--- config.mk ---
export PLATFORM = asap7
export DESIGN_NAME = dsel_lfsr_decoder_flat
export DESIGN_NICKNAME = d
export VERILOG_FILES = /design/src/rtl/dsel_lfsr_pkg.sv /design/src/rtl/dsel_lfsr_decoder_if.sv /design/src/rtl/dsel_out_fifo.sv /design/src/rtl/dsel_lfsr_decoder.sv /design/src/flat_wrapper.sv
export SDC_FILE = /design/constraint.sdc
export NUM_CORES = 1
export LEC_CHECK = 0
export BUFFER_PORTS_ARGS = -buffer_cell BUFx2_ASAP7_75t_R
export CORE_MARGIN = 2
export CORE_UTILIZATION = 45
export CORNER = BC
export DETAILED_ROUTE_END_ITERATION = 6
export GPL_ROUTABILITY_DRIVEN = 0
export HOLD_SLACK_MARGIN = 5.0
export PLACE_DENSITY = 0.68
export SETUP_SLACK_MARGIN = 2.0
export SLEW_MARGIN = 10
export SYNTH_ARGS = -nofsm -noshare
export SYNTH_HDL_FRONTEND = slang
export SYNTH_SLANG_ARGS = --single-unit
--- constraint.sdc ---
# times in ps, capacitances in fF
create_clock -name clk -period 450 [get_ports clk]
set_clock_uncertainty 5 [all_clocks]
set_input_delay 112.5 -clock clk [delete_from_list [all_inputs] [get_ports clk]]
set_output_delay 112.5 -clock clk [all_outputs]
set_load 1 [all_outputs]
--- src/rtl/dsel_lfsr_pkg.sv ---
`default_nettype none
// +----------------------------------------------------------------------+
// | dsel_lfsr_pkg : shared types and the single LFSR mixer step function |
// | Rev 1.0                                                              |
// +----------------------------------------------------------------------+
package dsel_lfsr_pkg;

  typedef logic [63:0] dsel_state_t;
  typedef logic [6:0]  dsel_sym_t;

  typedef enum logic [1:0] {
    IDLE = 2'd0,
    RUN  = 2'd1,
    ERR  = 2'd2
  } dsel_fsm_t;

  localparam int unsigned SYM_W   = 7;
  localparam int unsigned STATE_W = 64;

  // Seven Fibonacci shifts (taps 64,63,61,60), with sym[i] folded into the
  // i-th shifted-in bit. Taps sit above bit 58, so the symbol never reaches
  // the feedback and lands bit-reversed in state[6:0].
  function automatic dsel_state_t dsel_step(input dsel_state_t state,
                                            input dsel_sym_t   sym);
    dsel_state_t s;
    logic        fb;
    s = state;
    for (int i = 0; i < SYM_W; i++) begin
      fb = s[63] ^ s[62] ^ s[60] ^ s[59] ^ sym[i];
      s  = {s[62:0], fb};
    end
    return s;
  endfunction

endpackage
`default_nettype wire

--- src/rtl/dsel_lfsr_decoder_if.sv ---
`default_nettype none
// +----------------------------------------------------------------------+
// | dsel_lfsr_decoder_if : word input, symbol output and status bundle    |
// | Rev 1.0                                                              |
// +----------------------------------------------------------------------+
interface dsel_lfsr_decoder_if #(
  parameter int ERRW = 8
);
  logic        write;
  logic [63:0] initialData;
  logic        pushin;
  logic [63:0] word_in;
  logic        stopin;
  logic        pushout;
  logic [6:0]  dataout;
  logic        mismatch;
  logic        stopout;
  logic        desync;
  logic [15:0] sym_count;
  logic [ERRW-1:0] err_count;

  modport slave (
    input  write, initialData, pushin, word_in, stopout,
    output stopin, pushout, dataout, mismatch, desync, sym_count, err_count
  );

  modport master (
    output write, initialData, pushin, word_in, stopout,
    input  stopin, pushout, dataout, mismatch, desync, sym_count, err_count
  );
endinterface
`default_nettype wire

--- src/rtl/dsel_out_fifo.sv ---
`default_nettype none
// +----------------------------------------------------------------------+
// | dsel_out_fifo : register FIFO with synchronous flush, full/empty      |
// | Rev 1.0                                                              |
// +----------------------------------------------------------------------+
module dsel_out_fifo #(
  parameter int DEPTH = 2,
  parameter int WIDTH = 8
) (
  input  wire logic             clk,
  input  wire logic             reset,
  input  wire logic             flush_i,
  input  wire logic             push_i,
  input  wire logic [WIDTH-1:0] din_i,
  input  wire logic             pop_i,
  output logic      [WIDTH-1:0] dout_o,
  output logic                  full_o,
  output logic                  empty_o
);

  localparam int AW = $clog2(DEPTH);

  logic [WIDTH-1:0] mem_q [DEPTH];
  logic [AW:0]      wr_q;
  logic [AW:0]      rd_q;
  logic             do_push;
  logic             do_pop;

  // Extra pointer bit tells full from empty when the indices coincide.
  assign empty_o = (wr_q == rd_q);
  assign full_o  = (wr_q[AW] != rd_q[AW]) && (wr_q[AW-1:0] == rd_q[AW-1:0]);
  assign do_push = push_i && !full_o;
  assign do_pop  = pop_i && !empty_o;
  assign dout_o  = mem_q[rd_q[AW-1:0]];

  always_ff @(posedge clk) begin
    if (reset) begin
      wr_q <= '0;
      rd_q <= '0;
      for (int i = 0; i < DEPTH; i++) begin
        mem_q[i] <= '0;
      end
    end else if (flush_i) begin
      wr_q <= '0;
      rd_q <= '0;
    end else begin
      if (do_push) begin
        mem_q[wr_q[AW-1:0]] <= din_i;
        wr_q                <= wr_q + 1'b1;
      end
      if (do_pop) begin
        rd_q <= rd_q + 1'b1;
      end
    end
  end

endmodule
`default_nettype wire

--- src/rtl/dsel_lfsr_decoder.sv ---
`default_nettype none
// +----------------------------------------------------------------------+
// | dsel_lfsr_decoder : recovers 7-bit symbols from mixer states, checks  |
// | each state against one legal step. Rev 1.0                           |
// +----------------------------------------------------------------------+
module dsel_lfsr_decoder
  import dsel_lfsr_pkg::*;
#(
  parameter int DEPTH = 2,
  parameter int ERRW  = 8
) (
  input  wire logic        clk,
  input  wire logic        reset,
  dsel_lfsr_decoder_if.slave bus
);

  dsel_state_t     state_q;
  dsel_fsm_t       fsm_q;
  logic [15:0]     sym_count_q;
  logic [15:0]     sym_count_d;
  logic [ERRW-1:0] err_count_q;
  logic [ERRW-1:0] err_count_d;

  dsel_state_t     exp_state;
  dsel_sym_t       sym;
  logic            mis;
  logic            accept;
  logic            pop;
  logic            fifo_full;
  logic            fifo_empty;
  logic [7:0]      fifo_dout;

  assign bus.stopin = (fsm_q == IDLE) || fifo_full;
  assign accept     = bus.pushin && !bus.stopin && !bus.write;
  assign pop        = !fifo_empty && !bus.stopout;

  // Legal word = zero-symbol step with the symbol XORed into bits 6:0.
  always_comb begin
    exp_state = dsel_step(state_q, '0);
    sym       = '0;
    for (int i = 0; i < SYM_W; i++) begin
      sym[i] = bus.word_in[6-i] ^ exp_state[6-i];
    end
    mis = (bus.word_in[63:7] != exp_state[63:7]);
  end

  assign sym_count_d = sym_count_q + 16'd1;
  assign err_count_d = (&err_count_q) ? err_count_q : err_count_q + 1'b1;

  always_ff @(posedge clk) begin
    if (reset) begin
      state_q     <= '0;
      fsm_q       <= IDLE;
      sym_count_q <= '0;
      err_count_q <= '0;
    end else if (bus.write) begin
      state_q     <= bus.initialData;
      fsm_q       <= RUN;
      sym_count_q <= '0;
      err_count_q <= '0;
    end else if (accept) begin
      // A bad word is still adopted so decoding resynchronises on the next one.
      state_q     <= bus.word_in;
      sym_count_q <= sym_count_d;
      if (mis) begin
        err_count_q <= err_count_d;
        fsm_q       <= ERR;
      end
    end
  end

  dsel_out_fifo #(
    .DEPTH (DEPTH),
    .WIDTH (8)
  ) u_fifo (
    .clk     (clk),
    .reset   (reset),
    .flush_i (bus.write),
    .push_i  (accept),
    .din_i   ({mis, sym}),
    .pop_i   (pop),
    .dout_o  (fifo_dout),
    .full_o  (fifo_full),
    .empty_o (fifo_empty)
  );

  assign bus.pushout   = !fifo_empty;
  assign bus.dataout   = fifo_empty ? 7'd0 : fifo_dout[6:0];
  assign bus.mismatch  = !fifo_empty && fifo_dout[7];
  assign bus.desync    = (fsm_q == ERR);
  assign bus.sym_count = sym_count_q;
  assign bus.err_count = err_count_q;

endmodule
`default_nettype wire

--- src/flat_wrapper.sv ---
// flat-port wrapper written by rule: the top's interface ports become plain ports
module dsel_lfsr_decoder_flat import dsel_lfsr_pkg::*;
#(
  parameter int DEPTH = 2,
  parameter int ERRW  = 8
)
  (clk, reset, bus_write, bus_initialData, bus_pushin, bus_word_in, bus_stopout, bus_stopin, bus_pushout, bus_dataout, bus_mismatch, bus_desync, bus_sym_count, bus_err_count);
  dsel_lfsr_decoder_if #(.ERRW(ERRW)) bus_i ();
  input  wire logic clk;
  input  wire logic reset;
  input wire logic [$bits(bus_i.write)-1:0] bus_write;
  input wire logic [$bits(bus_i.initialData)-1:0] bus_initialData;
  input wire logic [$bits(bus_i.pushin)-1:0] bus_pushin;
  input wire logic [$bits(bus_i.word_in)-1:0] bus_word_in;
  input wire logic [$bits(bus_i.stopout)-1:0] bus_stopout;
  output wire logic [$bits(bus_i.stopin)-1:0] bus_stopin;
  output wire logic [$bits(bus_i.pushout)-1:0] bus_pushout;
  output wire logic [$bits(bus_i.dataout)-1:0] bus_dataout;
  output wire logic [$bits(bus_i.mismatch)-1:0] bus_mismatch;
  output wire logic [$bits(bus_i.desync)-1:0] bus_desync;
  output wire logic [$bits(bus_i.sym_count)-1:0] bus_sym_count;
  output wire logic [$bits(bus_i.err_count)-1:0] bus_err_count;
  assign bus_i.write = bus_write;
  assign bus_i.initialData = bus_initialData;
  assign bus_i.pushin = bus_pushin;
  assign bus_i.word_in = bus_word_in;
  assign bus_i.stopout = bus_stopout;
  assign bus_stopin = bus_i.stopin;
  assign bus_pushout = bus_i.pushout;
  assign bus_dataout = bus_i.dataout;
  assign bus_mismatch = bus_i.mismatch;
  assign bus_desync = bus_i.desync;
  assign bus_sym_count = bus_i.sym_count;
  assign bus_err_count = bus_i.err_count;
  dsel_lfsr_decoder #(.DEPTH(DEPTH), .ERRW(ERRW)) u_core (.clk(clk), .reset(reset), .bus(bus_i));
endmodule
## Word level (Yosys, flattened, before mapping)

Memories as Yosys holds them, arrays and structs flattened. A register that Yosys moved wholly into a read port is not among the register bits.
Index checks and enable logic that the tools add are counted.

- Bits in registers: 94
- Latch bits: 0
- RAM bits: 16
- Bits in read-only memories: 0
- Output and inout bits: 35
- Logic and storage cells: 85
- Memories kept: 1

Memories:

| memory | words | bits a word | rd ports | clocked after Yosys merged registers in | wr ports | RTL line | RTL |
|---|---|---|---|---|---|---|---|
| u_core.u_fifo.mem_q | 2 | 8 | 1 | 1 | 2 | dsel_out_fifo.sv:23 | `logic [WIDTH-1:0] mem_q [DEPTH];` |

- Add/subtract/negate cells: 4
- Multiply operators: 0
- Divide/modulo/power cells: 0
- Magnitude comparators: 0
- Equal/unequal tests: 5
- Shift operators: 0
- Multiplexer cells: 17
- Bitwise gates (word level): 29
- Reduce and logical (&&, ||, !) cells: 22

Operators with widths:

| cell | number |
|---|---|
| 64-bit two-way mux | 2 |
| 57-bit != test | 1 |
| 1-bit XOR | 28 |
| 16-bit by 1-bit adder with 16-bit output, second input constant | 1 |
| 1-bit two-way mux | 13 |
| 8-bit by 1-bit adder with 8-bit output, second input constant | 1 |
| 8-bit two-way mux | 1 |
| 8-bit AND reduction | 1 |
| 8-bit OR reduction | 1 |
| 1-bit logical AND | 7 |
| 7-bit two-way mux | 1 |
| 1-bit zero test | 5 |
| 2-bit by 1-bit adder with 2-bit output, second input constant | 2 |
| 2-bit AND reduction | 2 |
| 2-bit nonzero test | 2 |
| 3-bit AND reduction | 1 |
| 2-bit equality test | 1 |
| 2-bit equality test, second input constant | 1 |
| 2-bit zero test | 1 |
| 2-bit OR reduction | 1 |
| 1-bit equality test | 1 |
| 1-bit logical OR | 1 |
| 1-bit != test | 1 |
| 1-bit NOT | 1 |

## Depth between registers and ports, before layout

Gate-level depths: netlist of run 1.

- Word-level depth: 13
- Depth in mapped cells: 9

## By module

A second synthesis of run 1 with hierarchy kept.

- Cell total of the unflattened synthesis: 673
- Area, all modules: 90.600 µm²

Modules (own cells, without submodules):

| module | times used | cells each | area an instance (µm²) |
|---|---|---|---|
| dsel_lfsr_decoder | 1 | 546 | 74.431 |
| dsel_out_fifo | 1 | 127 | 16.169 |

## Worst setup path before layout of run 1

No wires, ideal clock.

- Path type: input -> register
- Start point: input bus_word_in[62]
- End point: register u_core.fsm_q[0]
- Setup time: 15.2 ps
- Arrival time: 272.2 ps
- Data required time: 429.8 ps
- Setup slack: 157.6 ps
- Stages: 7
- Buffers on the path: 1
- Path through: XNOR2x2 -> OR5x1 -> OR4x1 -> OR4x1 -> BUFx3 -> NAND2x1 -> OA211x2

- Longest elaborated chain between the ends: 3

Ends and longest elaborated chain:

| what | RTL line | RTL |
|---|---|---|
| start: declaration | flat_wrapper.sv:14 | `input wire logic [$bits(bus_i.word_in)-1:0] bus_word_in;` |
| 57-bit != test | dsel_lfsr_decoder.sv:44 | `mis = (bus.word_in[63:7] != exp_state[63:7]);` |
| 2-bit nonzero test (no source line) | - |  |
| 2-bit AND reduction (no source line) | - |  |
| end signal: assignment | dsel_lfsr_decoder.sv:53 | `fsm_q <= IDLE;` |
| end signal: assignment | dsel_lfsr_decoder.sv:58 | `fsm_q <= RUN;` |
| end signal: assignment | dsel_lfsr_decoder.sv:67 | `fsm_q <= ERR;` |
| end: declaration | dsel_lfsr_decoder.sv:18 | `dsel_fsm_t fsm_q;` |

Every way passes these cells.
A chain may end at the register's enable or synchronous reset.

## Worst setup path in the final report of run 1

- Start point: register u_core.u_fifo.rd_q[0]
- End point: output bus_dataout[5]

- Longest elaborated chain between the ends: 2

Ends and longest elaborated chain:

| what | RTL line | RTL |
|---|---|---|
| start: declaration | dsel_out_fifo.sv:25 | `logic [AW:0] rd_q;` |
| start signal: assignment | dsel_out_fifo.sv:52 | `rd_q <= rd_q + 1'b1;` |
| 2-bit equality test | dsel_out_fifo.sv:30 | `assign empty_o = (wr_q == rd_q);` |
| 7-bit two-way mux | dsel_lfsr_decoder.sv:88 | `assign bus.dataout = fifo_empty ? 7'd0 : fifo_dout[6:0];` |
| end: declaration | flat_wrapper.sv:18 | `output wire logic [$bits(bus_i.dataout)-1:0] bus_dataout;` |

Every way passes these cells.

==> results of run 1 <==
-- worst min-delay path by stage --
| stage | endpoint | depth (start not counted) | from |
|---|---|---|---|
| detailed placement | u_core.bus.err_count[7]$_SDFFE_PP0P_ | 1 | u_core.bus.err_count[7]$_SDFFE_PP0P_ |
| CTS | u_core.bus.err_count[7]$_SDFFE_PP0P_ | 1 | u_core.bus.err_count[7]$_SDFFE_PP0P_ |
| floorplan | u_core.bus.err_count[7]$_SDFFE_PP0P_ | 1 | u_core.bus.err_count[7]$_SDFFE_PP0P_ |
| global placement | u_core.fsm_q[1]$_SDFFE_PP0P_ | 1 | u_core.fsm_q[1]$_SDFFE_PP0P_ |
| global route | u_core.bus.err_count[7]$_SDFFE_PP0P_ | 1 | u_core.bus.err_count[7]$_SDFFE_PP0P_ |
| finish | u_core.fsm_q[1]$_SDFFE_PP0P_ | 1 | u_core.fsm_q[1]$_SDFFE_PP0P_ |
-- critical path: stages, from the launching register on --
cell	delay, ps
DFFHQNx1	51
XNOR2x1	23
NAND2x1	20
OA211x2	33
BUFx2	15
-- cells by family (layout without fill, tap and decap cells) --
kind of cell / after synthesis / in the layout / synth area share (%)
and+or+nand+nor: 267 / 267 / 24.06
DFF: 111 / 111 / 31.79
xor gates and xnor gates: 125 / 125 / 19.73
AOI/OAI and AO/OA: 182 / 182 / 19.13
buffers and inverters: 88 / 229 / 5.284
-- per-stage QoR --
step           total power, mW  cells  area (um^2)  util [%]
6_report                0.8993   1024        116.7     52.55
5_1_grt                 0.9231   1024        116.7     52.55
4_1_cts                 0.8993   1024        116.7     52.55
3_5_place_dp            0.6893   1008        114.3     51.47
3_3_place_gp            0.6887   1008        114.3     51.47
2_1_floorplan           0.6377    773        101.8         -
-- layout make-up --
cell class | instances | area [um^2]
Multi-Input combinational cell | 574 | 64.08
Clock buffer | 9 | 0.9185
Fill cell | 1254 | 105.4
Sequential cell | 111 | 32.37
Clock inverter | 7 | 1.473
Tap cell | 110 | 3.208
Timing Repair Buffer | 173 | 12.93
Inverter | 40 | 1.750
-- cells in the mapped netlist --
| cell | n | area [um^2] |
|---|---|---|
| AO22x1 | 2 | 0.2624 |
| AO211x2 | 1 | 0.2333 |
| AND2x2 | 11 | 0.9623 |
| NOR2x1 | 9 | 0.7873 |
| AND3x2 | 1 | 0.1021 |
| INVx1 | 40 | 1.750 |
| OR2x2 | 72 | 6.299 |
| XNOR2x1 | 3 | 0.5249 |
| XOR2x2 | 48 | 7.698 |
| NAND2x1 | 96 | 8.398 |
| BUFx3 | 4 | 0.3499 |
| AOI21x1 | 1 | 0.1166 |
| AO21x1 | 69 | 6.036 |
| OA21x2 | 6 | 0.6124 |
| OAI21x1 | 14 | 1.633 |
| AOI22x1 | 1 | 0.1458 |
| OR4x1 | 21 | 2.143 |
| OR3x1 | 14 | 1.225 |
| BUFx6f | 1 | 0.1458 |
| AOI211x1 | 1 | 0.1750 |
| NOR3x1 | 5 | 0.8019 |
| OA22x2 | 1 | 0.1458 |
| AO221x1 | 1 | 0.1458 |
| OR5x1 | 6 | 0.6998 |
| AND3x1 | 16 | 1.400 |
| OAI22x1 | 2 | 0.2916 |
| BUFx2 | 43 | 3.135 |
| XNOR2x2 | 74 | 11.87 |
| AND4x1 | 13 | 1.327 |
| DFFHQNx1 | 111 | 32.37 |
| OA211x2 | 83 | 9.681 |
| AND5x1 | 3 | 0.3499 |
-- registers in the layout (all words and copies together), names as in the netlist, named ones only --
| register | cells |
|---|---|
| u_core.state_q | 64 |
| u_core.bus.sym_count | 16 |
| u_core.u_fifo.mem_q | 16 |
| u_core.bus.err_count | 8 |
| u_core.fsm_q | 2 |
| u_core.u_fifo.rd_q | 2 |
| u_core.u_fifo.wr_q | 2 |
-- per-layer routing --
layer | up-vias | routed length [um] | GRT usage, %
M2 | 3925 | 972 | 17.55
M1 | 2908 | - | -
M7 | - | 0 | 0
M6 | 0 | 0 | 0
M3 | 349 | 1123 | 15.30
M5 | 2 | 172 | 3.693
M4 | 109 | 249 | 3.860
-- power by group through the flow --
stage               clock (mW)  combinational, mW  sequential, mW
CTS                      0.223              0.258           0.418
detailed placement           0              0.257           0.432
finish                   0.222              0.259           0.418
floorplan                    0              0.210           0.427
global placement             0              0.257           0.432
global route             0.234              0.269           0.420
==> flow_summary.yaml, run 1 <==
outcome:
  status: "completed"
floorplan:
  start_util_pct: 45.84
  rows: 55
  die-area_um2: 362.6
  io_pins: 168
  die_x_um: 19.04
  die_y_um: 19.04
  core_um2: 222.1
critical_path:
  arrival_ps: 197
  start_kind: "register"
  crit_type: "reg2out"
  end_kind: "output pin"
  crit_end: "bus_dataout[5]"
  r2r_slack_ps: 174
  rr_endpoint: "u_core.state_q[42]$_SDFFE_PP0P_"
  crit_fanout: 10
  r2r_cells: 6
  reg2reg_from: "u_core.u_fifo.rd_q[0]$_SDFFE_PP0P_"
  critPathLaunch: "u_core.u_fifo.rd_q[0]$_SDFFE_PP0P_"
  cp.required_ps: 333
power:
  ir_worst_vdd_v: 0.001994
  p_sw_share_pct: 30.61
  p_comb_share_pct: 28.8
  clkPwrFrac_pct: 24.7
  p_leak_nw: 78.35
  switchingPower_uw: 275.2
  p_int_uw: 624.0
  seq_power_share_pct: 46.5
  cellPowerDensity_nw_per_um2: 7704
timing:
  finalSetupViolCount: 0
  worst_slack_ps: 135.2
  fin_setup_tns_ps: 0
  slew_headroom_pct: 50.85
  rsz0062_at_grt: "false"
  min_period_ps: 314.8
  fin_crit_sh_pct: 69.95
  max_freq_mhz: 3177
  hold_violations: 0
  finalMaxSlewViolations: 0
  worst_slew_pin_slew_ps: 157.3
  hold_slack_ps: 39.02
yosys:
  synth.cell_area_um2: 101.8
  postSynthCellCount: 773
  synth_warnings: 1
  syn_area_per_cell_um2: 0.1317
  synth_cell_types: 32
  synth.ff_latch_count: 111
  ys_seq_area_share_pct: 31.79
  synthesis.nets: 906
route:
  ant_nets: 0
  drtIter0Drc: 190
  wl_per_cell_um: 2.459
  vias: 7293
  routed_via_density: 7.122
  drc: 0
  totalWireLength_um: 2518
  first_pass_iters: 3
placed_design:
  io_buffers: 167
  post-place-ws_ps: 115.8
  hpwl_um: 1969
cells_and_area:
  area_growth_syn_to_layout_pct: 14.65
  layout-drive-gt1-share_pct: 53.28
  nets: 1042
  final_common_cell: "BUFx2"
  mostFrequentLayoutCells: "BUFx2, DFFHQNx1, NAND2x1"
  antenna_cells: 0
min_path:
  hold_class: "reg2reg"
global_route:
  grt-ovfl-total: 0
  grtUsageTotal_pct: 8.215
  grt_pass1_vias: 6860
  grt_pass1_wl_um: 3785
  grt_max_degree: 72
cts:
  htreeDepth: 3
  cts_buffers: 9
  clk_latency_ps: 54
  clk_pin_slew_ps: 28
  hold_buffers: 0
  postCtsSetupRepairBufs: 0
  cts_root_buf: "BUFx4"
  cts_tree: "done"
  cts.sinks: 111
  post_cts_resized: 0
  clock_path_buffers: 2
flow_run:
  maxCapViolCount: 0
(Power assumes the default switching activity.)
==> run 2: changes to the inputs <==
Settings changed: PLACE_DENSITY 0.68 to 0.7.
Clock period 450 ps to 270 ps, I/O delays scaled along.
==> run 2 against run 1 <==
Effect of this change: sequential share of layout area decreased by 0.64 points; die area is the same; utilization rose by 1.2 points; sequential power is 66% higher; total power rose by 68%; combinational power increased by 72%; global-route usage is essentially flat; critical path type unchanged; critical endpoint unchanged.
==> flow_summary.yaml, run 2 (same netlist as run 1, synthesis figures left out) <==
timing:
  max_freq_mhz: 3862
  slew_headroom_pct: 71.19
  hold_violations: 0
  fin_crit_sh_pct: 95.91
  finalSetupViolCount: 0
  worst_slew_pin_slew_ps: 92.18
  fin_setup_tns_ps: 0
  rsz0062_at_grt: "false"
  min_period_ps: 258.9
  finalMaxSlewViolations: 0
  worst_slack_ps: 11.06
global_route:
  grtUsageTotal_pct: 8.202
  grt_max_degree: 41
  grt_pass1_wl_um: 3764
  grt_pass1_vias: 6996
  grt-ovfl-total: 0
placed_design:
  hpwl_um: 2046
  io_buffers: 167
  post-place-ws_ps: 0.4027
cells_and_area:
  fillCellCount: 1251
  nets: 1074
  final_common_cell: "BUFx2"
  largest_reg_flops: 64
  mostFrequentLayoutCells: "BUFx2, DFFHQNx1, NAND2x1"
  layout-drive-gt1-share_pct: 54.97
  area_growth_syn_to_layout_pct: 17.37
  multi_input_area_um2: 64.14
  ff_latch_area_um2: 32.37
  regMostFlops: "u_core.state_q"
  antenna_cells: 0
critical_path:
  critPathLaunch: "u_core.u_fifo.rd_q[0]$_SDFFE_PP0P_"
  reg2reg_from: "u_core.u_fifo.rd_q[0]$_SDFFE_PP0P_"
  arrival_ps: 186
  rr_endpoint: "u_core.u_fifo.mem_q[1][5]$_SDFFCE_PN0P_"
  crit_fanout: 10
  end_kind: "output pin"
  crit_type: "reg2out"
  crit_end: "bus_dataout[5]"
  cp_slowest_cell: "DFFHQNx1"
  cp_cell_sequence: "XNOR2x1, NAND2x2, OA211x2, BUFx2"
  cp.required_ps: 198
  start_kind: "register"
  r2r_cells: 7
  r2r_slack_ps: 22
  max_stage_delay_ps: 51
route:
  wl_per_cell_um: 2.407
  first_pass_iters: 4
  routed_via_density: 7.045
  drc: 0
  drtIter0Drc: 152
  vias: 7439
  ant_nets: 0
  totalWireLength_um: 2542
cts:
  cts_tree: "done"
  htreeDepth: 3
  cts_buffers: 9
  cts.sinks: 111
  clk_pin_slew_ps: 27
  clk_latency_ps: 53
  clock_path_buffers: 2
  cts_root_buf: "BUFx4"
outcome:
  status: "completed"
floorplan:
  start_util_pct: 45.84
  die-area_um2: 362.6
  core_um2: 222.1
  rows: 55
  die_x_um: 19.04
  io_pins: 168
  die_y_um: 19.04
power:
  ir_worst_vdd_v: 0.004083
  p_leak_nw: 81.96
  cellPowerDensity_nw_per_um2: 12630
min_path:
  hold_class: "in2reg"
flow_run:
  maxCapViolCount: 0
[run 2: repair_timing]
action                                  CTS  global route
hold buffers                              0             0
endpoints found under the setup margin    4             0
resized for setup                         1             0
setup buffers                             0             0
[run 2: power by group]
group	internal (mW)	switching [mW]	leakage, nW
clock network	0.129	0.240	1.44
logic	0.284	0.162	62.6
registers	0.653	0.0416	17.9
[run 2: worst min path at each step]
stage / startpoint / end / depth (start not counted)
3_5_place_dp: u_core.fsm_q[1]$_SDFFE_PP0P_ / u_core.fsm_q[1]$_SDFFE_PP0P_ / 1
5_1_grt: bus_initialData[59] / u_core.state_q[59]$_SDFFE_PP0P_ / 2
6_report: bus_initialData[23] / u_core.state_q[23]$_SDFFE_PP0P_ / 2
4_1_cts: bus_initialData[59] / u_core.state_q[59]$_SDFFE_PP0P_ / 2
3_3_place_gp: u_core.fsm_q[1]$_SDFFE_PP0P_ / u_core.fsm_q[1]$_SDFFE_PP0P_ / 1
2_1_floorplan: u_core.bus.err_count[7]$_SDFFE_PP0P_ / u_core.bus.err_count[7]$_SDFFE_PP0P_ / 1
[run 2: metal layers]
layer | part of all wire, % | vias to the layer above | routed length (um) | global-route usage [%]
M7 | 0 | - | 0 | 0
M6 | 0 | 0 | 0 | 0
M5 | 7.8 | 0 | 198 | 3.814
M4 | 10 | 119 | 264 | 3.967
M3 | 44 | 408 | 1128 | 15.20
M2 | 37 | 3942 | 951 | 17.40
M1 | - | 2970 | - | -
[run 2: critical path, delay by kind of cell (launching register included)]
family          cells  cell delay, ps
compound gates      1              28
xor+xnor            1              25
buf+inv             1              15
flops               1              51
simple gates        1              14
[run 2: cell type report]
cell class	instances	area share [%]
multi-input cells	574	53.67
flip-flops and latches	111	27.09
repair buffers	205	13.41
well taps	110	2.684
inverters	40	1.464
clock buffers	11	1.025
clock inverters	5	0.6589
[run 2: stage by stage]
step | instances | total power [mW] | util (%) | instance area (um^2) | hold slack [ps]
floorplan | 773 | 1.063 | - | 101.8 | 33.87
global placement | 1040 | 1.162 | 52.87 | 117.4 | 36.13
detailed placement | 1040 | 1.163 | 52.87 | 117.4 | 36.72
CTS | 1056 | 1.511 | 53.80 | 119.5 | 26.02
global route | 1056 | 1.544 | 53.80 | 119.5 | 23.51
finish | 1056 | 1.510 | 53.80 | 119.5 | 26.57
==> run 3: changes to the inputs <==
Settings changed: MAX_ROUTING_LAYER set to M5.
==> run 3 against run 2 <==
Effect of this change: combinational power hardly changed; highest routed layer unchanged; final cell count grew 0.76%; critical path type unchanged; global-route usage grew 2.6 points; utilization is 0.63 points higher; critical path depth unchanged; total power is 0.41% higher; via count is 1.4% higher; fmax increased by 1.0%.
==> flow_summary.yaml, run 3 (same netlist as run 1, synthesis figures left out) <==
cts:
  clock_path_buffers: 2
  hold_buffers: 0
  clk_pin_slew_ps: 28
  clk_latency_ps: 53
  cts_root_buf: "BUFx4"
  cts_buffers: 9
  cts_tree: "done"
  cts.sinks: 111
  htreeDepth: 3
cells_and_area:
  stdcell_count: 1064
  ff_latch_area_um2: 32.38
  postLayoutCellArea_um2: 120.9
  area_growth_syn_to_layout_pct: 18.75
  regMostFlops: "u_core.state_q"
  layout-drive-gt1-share_pct: 55.45
  nets: 1082
  mostFrequentLayoutCells: "BUFx2, DFFHQNx1, NAND2x1"
  multi_input_area_um2: 64.14
  largest_reg_flops: 64
  antenna_cells: 0
  final_common_cell: "BUFx2"
  fillCellCount: 1207
critical_path:
  arrival_ps: 184
  crit_fanout: 10
  critPathLaunch: "u_core.u_fifo.rd_q[1]$_SDFFE_PP0P_"
  reg2reg_from: "u_core.state_q[29]$_SDFFE_PP0P_"
  worst-path-buf-inv: 1
  cp_slowest_cell: "DFFHQNx1"
  crit_type: "reg2out"
  path_delay_family: "flip-flops"
  cp.required_ps: 198
  end_kind: "output pin"
  max_stage_delay_ps: 49
  start_kind: "register"
  cp_cell_sequence: "XNOR2x2, NAND2x2, OA211x2, BUFx2"
floorplan:
  rows: 55
  die_x_um: 19.04
  io_pins: 168
  die-area_um2: 362.6
  die_y_um: 19.04
  core_um2: 222.1
  start_util_pct: 45.84
timing:
  max_freq_mhz: 3901
  finalSetupViolCount: 0
  fin_crit_sh_pct: 94.95
  hold_slack_ps: 26.43
  fin_setup_tns_ps: 0
  worst_slew_pin_slew_ps: 83.28
  hold_violations: 0
  min_period_ps: 256.4
  worst_slack_ps: 13.64
  rsz0062_at_grt: "false"
  slew_headroom_pct: 73.98
  finalMaxSlewViolations: 0
min_path:
  hold_start: "bus_initialData[34]"
  hold_class: "in2reg"
placed_design:
  dp.cells: 1045
  placed_cell_area_um2: 117.9
  hpwl_um: 2050
  io_buffers: 167
  post-place-ws_ps: 1.506
power:
  ir_worst_vdd_v: 0.003532
  cellPowerDensity_nw_per_um2: 12540
  p_leak_nw: 82.83
route:
  drtIter0Drc: 150
  ant_nets: 0
  totalWireLength_um: 2572
  wl_per_cell_um: 2.417
  drc: 0
  routed_via_density: 7.086
  vias: 7540
  first_pass_iters: 4
outcome:
  status: "completed"
global_route:
  grt_pass1_vias: 6974
  grt-ovfl-total: 0
  grt_max_degree: 41
  grtUsageTotal_pct: 10.83
  grt_pass1_wl_um: 3799
flow_run:
  maxCapViolCount: 0
run 3: cell type report:
type / count / share of cell area [%]
repair buffers: 213 / 13.83
clock inverters: 6 / 1.375
inverters: 40 / 1.447
clock buffers: 10 / 0.8562
well taps: 110 / 2.653
flip-flops and latches: 111 / 26.78
multi-input cells: 574 / 53.05
run 3: worst register-to-register path: cells and delay by family, from the launching register on:
kind / cells / stage delay (ps)
simple gates: 5 / 126
flops: 1 / 55
compound gates: 1 / 27
buf+inv: 1 / 19
run 3: metrics by stage:
stage	util, %	total power, mW
3_5_place_dp	53.06	1.165
2_1_floorplan	-	1.063
4_1_cts	54.32	1.518
6_report	54.43	1.516
3_3_place_gp	53.06	1.164
5_1_grt	54.43	1.556
run 3: path summary, 6_finish.rpt:
check / end / slack (ps) / cells past startpoint
hold reg to reg: u_core.bus.err_count[7]$_SDFFE_PP0P_ / 38 / 1
setup / recovery: bus_mismatch / 14 / 4
hold / removal: u_core.state_q[34]$_SDFFE_PP0P_ / 26 / 2
setup reg to reg: u_core.bus.err_count[6]$_SDFFE_PP0P_ / 28 / 7
run 3: report_power, final:
group          switching [mW]  leakage, nW  internal, mW
Sequential             0.0418         18.0         0.654
Combinational           0.163         63.4         0.285
Clock                   0.255         1.46         0.117
run 3: timing repair:
action / 4_1_cts / 5_1_grt
setup buffers: 1 / 2
gates resized for setup: 0 / 2
pin swaps: 0 / 0
setup endpoints to repair: 8 / 8
run 3: metal layers:
layer,track usage [%],vias to the layer above,wire [um]
M1,-,2988,-
M2,17.84,4026,972
M3,14.81,402,1100
M4,3.913,124,284
M5,4.572,0,215
M6,-,0,0
M7,-,-,0
